`src/rtl/axis_rr_arbiter.sv`:
```
// axis_rr_arbiter: packet-aware round-robin arbiter sharing one AXI-Stream sink among NUM_SRC sources.
// Define AXIS_ARB_STATS_EN to add per-source completed-packet counters on pkt_cnt.
//
//   state | meaning
//   IDLE  | no grant held; pick next requester round-robin from last_gnt+1
//   XFER  | grant held on gnt, beats pass through until its TLAST is accepted
module axis_rr_arbiter #(
  parameter int NUM_SRC = 4,
  parameter int DATA_W  = 8,
  parameter int CNT_W   = 16,
  localparam int ID_W   = (NUM_SRC > 1) ? $clog2(NUM_SRC) : 1
) (
  input  logic                      s_aclk,
  input  logic                      s_resetn,
  input  logic [NUM_SRC-1:0]        s_tvalid,
  input  logic [NUM_SRC*DATA_W-1:0] s_tdata,
  input  logic [NUM_SRC-1:0]        s_tlast,
  output logic [NUM_SRC-1:0]        s_tready,
  output logic                      m_tvalid,
  output logic [DATA_W-1:0]         m_tdata,
  output logic                      m_tlast,
  output logic [ID_W-1:0]           m_tid,
  input  logic                      m_tready,
  output logic                      busy
`ifdef AXIS_ARB_STATS_EN
  ,
  output logic [NUM_SRC*CNT_W-1:0]  pkt_cnt
`endif
);

  typedef enum logic {IDLE = 1'b0, XFER = 1'b1} state_t;

  state_t            state, state_nxt;
  logic [ID_W-1:0]   gnt, gnt_nxt;
  logic [ID_W-1:0]   last_gnt, last_gnt_nxt;
  logic [ID_W-1:0]   winner;
  logic              sel_valid;
  logic              sel_last;
  logic [DATA_W-1:0] sel_data;
  logic              pkt_end;

  // Scan from the farthest offset down so the nearest requester after last_gnt wins.
  always_comb begin : rr_pick
    int idx;
    idx    = 0;
    winner = '0;
    for (int k = NUM_SRC; k >= 1; k--) begin
      idx = (int'(last_gnt) + k) % NUM_SRC;
      if (s_tvalid[idx[ID_W-1:0]]) winner = idx[ID_W-1:0];
    end
  end

  always_comb begin : gnt_mux
    sel_valid = 1'b0;
    sel_last  = 1'b0;
    sel_data  = '0;
    for (int i = 0; i < NUM_SRC; i++) begin
      if (gnt == ID_W'(i)) begin
        sel_valid = s_tvalid[i];
        sel_last  = s_tlast[i];
        sel_data  = s_tdata[i*DATA_W +: DATA_W];
      end
    end
  end

  always_comb begin : fsm_comb
    state_nxt    = state;
    gnt_nxt      = gnt;
    last_gnt_nxt = last_gnt;
    s_tready     = '0;
    m_tvalid     = 1'b0;
    m_tdata      = '0;
    m_tlast      = 1'b0;
    m_tid        = gnt;
    busy         = 1'b0;
    pkt_end      = 1'b0;
    case (state)
      IDLE: begin
        if (|s_tvalid) begin
          gnt_nxt   = winner;
          state_nxt = XFER;
        end
      end
      XFER: begin
        busy     = 1'b1;
        m_tvalid = sel_valid;
        m_tdata  = sel_data;
        m_tlast  = sel_last;
        for (int i = 0; i < NUM_SRC; i++) begin
          if (gnt == ID_W'(i)) s_tready[i] = m_tready;
        end
        if (sel_valid && m_tready && sel_last) begin
          pkt_end      = 1'b1;
          state_nxt    = IDLE;
          last_gnt_nxt = gnt;
        end
      end
      default: state_nxt = IDLE;
    endcase
    // Outputs are forced quiet while reset is held, even before the first reset edge lands.
    if (!s_resetn) begin
      s_tready = '0;
      m_tvalid = 1'b0;
      m_tdata  = '0;
      m_tlast  = 1'b0;
      m_tid    = '0;
      busy     = 1'b0;
      pkt_end  = 1'b0;
    end
  end

  always_ff @(posedge s_aclk) begin
    if (!s_resetn) begin
      state    <= IDLE;
      gnt      <= '0;
      last_gnt <= ID_W'(NUM_SRC - 1);
    end else begin
      state    <= state_nxt;
      gnt      <= gnt_nxt;
      last_gnt <= last_gnt_nxt;
    end
  end

`ifdef AXIS_ARB_STATS_EN
  always_ff @(posedge s_aclk) begin
    if (!s_resetn) begin
      pkt_cnt <= '0;
    end else begin
      for (int i = 0; i < NUM_SRC; i++) begin
        if (pkt_end && gnt == ID_W'(i))
          pkt_cnt[i*CNT_W +: CNT_W] <= pkt_cnt[i*CNT_W +: CNT_W] + CNT_W'(1);
      end
    end
  end
`endif

endmodule

```
`config.mk`:
```
export PLATFORM = asap7
export DESIGN_NAME = axis_rr_arbiter
export DESIGN_NICKNAME = d
export VERILOG_FILES = /design/src/rtl/axis_rr_arbiter.sv
export SDC_FILE = /design/constraint.sdc
export NUM_CORES = 1
export LEC_CHECK = 0
export ABC_AREA = 0
export BUFFER_PORTS_ARGS = -buffer_cell BUFx2_ASAP7_75t_R
export CORE_UTILIZATION = 43
export CORNER = BC
export DETAILED_ROUTE_END_ITERATION = 6
export GPL_TIMING_DRIVEN = 0
export PLACE_DENSITY = 0.89
export SYNTH_ARGS = -nofsm -noshare
export SYNTH_HDL_FRONTEND = slang
export SYNTH_SLANG_ARGS = --single-unit
export TNS_END_PERCENT = 100
```
`constraint.sdc`:
```
# times in ps, capacitances in fF
create_clock -name s_aclk -period 210 [get_ports s_aclk]
set_input_delay 42 -clock s_aclk [delete_from_list [all_inputs] [get_ports s_aclk]]
set_output_delay 42 -clock s_aclk [all_outputs]
set_load 1 [all_outputs]
```
==> impl_metrics.toml <==
[sta]
min_period_ps = 214
clock_skew_ps = 0.940
min_period_over_period_pct = 102
finalMaxSlewViolations = 0
hold_viol = 0
worst_pin_slew_ps = 42.6
fmax_ghz = 4.68
relSlewSlack_pct = 86.7
finalWorstSetupSlack_ps = -3.88
final-setup-viol-count = 10
rsz0062_at_grt = "yes"

[synth]
yosysSeqAreaShare_pct = 13.0
synth_fa_ha_area_share_pct = 0
synth_ff_type = "DFFHQNx1"
synthesis.nets = 156
synthCells = 113
synth-simple-area-share_pct = 35.3
synth_area_leaders = "OA211x2 17%, DFFHQNx1 13%, AND2x2 10%, AO21x1 9.3%, OA21x2 7.3%"
synth_warnings = 1
synth_xor_area_share_pct = 0
synth_compound_area_share_pct = 39.4
syn_area_per_cell_um2 = 0.0995
synth_comb_area_leader = "compound AO/OA/AOI/OAI gates"
syn_area_um2 = 11.2
netlist_top_cells_count = "16 x OA211x2, 15 x INVx1, 13 x AND2x2"
synth_cell_types = 18
synth_area_leader_cell = "OA211x2"
synth_top_cell_area_share_pct = 16.6
ys_async_sr_fraction_pct = 0
synth-seq-cells = 5
yosysMostFrequentCell = "OA211x2"

[critical_path]
crit_family = "compound AO/OA/AOI/OAI gates"
reg2reg_from = "gnt[1]"
crit_required_ps = 168
worstSetupStartpointType = "flop"
regToRegSetupSlack_ps = 17
cpMaxStageDelayCell = "DFFHQNx1"
path_max_fanout = 5
worst-path-buf-inv = 3
crit_arrival_ps = 172
r2r_end = "last_gnt[0]"
criticalPathCategory = "flop to output port"
worstRegToRegCells = 7
end_kind = "output port"
crit_chain = "BUFx6f -> BUFx12f -> AND2x4 -> AO21x1 -> OA211x2 -> OA21x2 -> BUFx3"
critPathMaxStageDelay_ps = 37

[floorplanning]
ios = 60
die_w_um = 7.11
coreArea_um2 = 24.7
start_util_pct = 45.6
die_area_um2 = 50.6
std_cell_rows = 18
die_y_um = 7.11

[pwr]
power.leakage_nw = 13.0
peakVddDrop_mv = 4.81
combPwrFrac_pct = 59.9
p_int_mw = 0.138
p_seq_share_pct = 20.7
p_sw_mw = 0.0683
switching_share_pct = 33.1
p_clk_share_pct = 19.4
p_per_area_nw_per_um2 = 11300

[grt]
grt_max_degree = 11
grt-ovfl-total = 0
grt_pass1_vias = 1338
grt_pass1_wl_um = 563
grt_use_total_pct = 8.55

[route]
drtPass1Iterations = 2
totalWireLength_um = 346
post_drt_wl_per_cell_um = 1.60
drc = 0
drt_iter0_drc = 37
vias = 1301
ant_nets = 0
vias_per_cell = 6.02

[hold_path]
hold_path.startpoint = "s_resetn"
worstHoldEndpoint = "last_gnt[1]"
hold_class = "input pin to flop"
min_path_cells = 2

[finish]
syn_to_final_growth_pct = 63.0
drive_gt1_share_pct = 63.3
stdcell_count = 216
utilization_pct = 74.3
antenna_cells = 0
fin_nets = 224

[place]
portBuffers = 58
place_inst = 207
gp_congestion = 0.478
dp_hpwl_um = 275

[clock_tree]
root_buffer = "BUFx2"
htreeDepth = 1
tritoncts = "done"
numCtsBuffers = 3
worstSkewPairLatency_ps = 26
clk_pin_slew_worst_paths_ps = 9
clock_path_buffers = 2
clock-sinks = 5
hold_buffers = 0

[run_status]
status = "finished with violations"
violations = "negative setup slack"

[run]
maxCapViolations = 0
-- cell families (layout without fill, tap and decap cells) --
kind of cell           Yosys count  after routing
AND/OR/NAND/NOR                 44             44
AO/OA/AOI/OAI                   41             41
buffers and inverters           23             90
flip-flops                       5              5
-- placed cells by master, fill, tap and decap left out, types with 4 or more instances in the layout --
| master | synthesis | layout |
|---|---|---|
| AND2x4 | 0 | 9 |
| BUFx6f | 2 | 4 |
| NAND2x1 | 8 | 8 |
| INVx1 | 15 | 13 |
| BUFx3 | 0 | 12 |
| OA21x2 | 8 | 8 |
| OR3x1 | 9 | 9 |
| AND4x1 | 4 | 4 |
| AO21x1 | 12 | 12 |
| AND3x1 | 5 | 5 |
| BUFx2 | 6 | 56 |
| DFFHQNx1 | 5 | 5 |
| AND2x2 | 13 | 4 |
| OA211x2 | 16 | 16 |
-- layer usage --
layer | global-route usage, % | part of all wire [%] | wire, µm | up-vias
M3 | 18.1 | 45 | 156 | 98
M2 | 16.6 | 32 | 111 | 646
M7 | 0 | 0 | 0 | -
M6 | 0 | 0 | 0 | 0
M1 | - | - | - | 537
M5 | 2.39 | 4.6 | 16 | 0
M4 | 4.34 | 18 | 61 | 20
-- registers in the layout (all words and copies together) (netlist names) --
register / flops
gnt: 2
last_gnt: 2
state: 1
-- stage by stage --
stage                     setup WS (ps)  power (mW)  hold slack (ps)  setup TNS, ps  cell area (µm²)
after floorplan                    22.6       0.115             54.5              0             11.2
after global placement             2.74       0.146             56.7              0             16.5
after detailed placement           1.64       0.148             56.6              0             16.5
after CTS                         -2.86       0.206             29.5          -24.3             18.3
after global routing              -8.37       0.213             29.9          -77.9             18.3
final                             -3.88       0.206             29.4          -32.2             18.3
-- power by group through the flow --
stage | Combinational (mW) | Sequential (mW) | Clock [mW]
2_1_floorplan | 0.0714 | 0.0435 | 0
3_3_place_gp | 0.102 | 0.0438 | 0
3_5_place_dp | 0.104 | 0.0439 | 0
4_1_cts | 0.123 | 0.0428 | 0.0402
5_1_grt | 0.128 | 0.0429 | 0.0419
6_report | 0.124 | 0.0428 | 0.0400
-- layout make-up --
| type | count | area, µm² |
|---|---|---|
| flip-flops and latches | 5 | 1.46 |
| plain buffers | 8 | 1.05 |
| well taps | 36 | 1.05 |
| repair buffers | 63 | 4.87 |
| fillers | 128 | 6.34 |
| clock buffers | 4 | 0.292 |
| inverters | 15 | 0.685 |
| multi-input cells | 85 | 8.92 |
-- worst max path at each step --
| stage | from | end | slack, ps | depth (start not counted) |
|---|---|---|---|---|
| floorplan | s_resetn | m_tdata[4] | 23 | 5 |
| global placement | s_resetn | m_tdata[6] | 3 | 6 |
| detailed placement | s_resetn | m_tdata[4] | 2 | 6 |
| CTS | gnt[1] | m_tdata[4] | -3 | 7 |
| global route | gnt[1] | m_tdata[4] | -8 | 7 |
| finish | gnt[1] | m_tdata[4] | -4 | 7 |
-- what timing repair did --
| item | 4_1_cts | 5_1_grt |
|---|---|---|
| setup endpoints to repair | 14 | 10 |
| setup buffers | 4 | 0 |
| gates resized for setup | 31 | 0 |
| endpoints found under the hold margin | 0 | 0 |
| cloned | 1 | 0 |
| pin swaps | 8 | 0 |
Power figures use the tool's default switching activity.
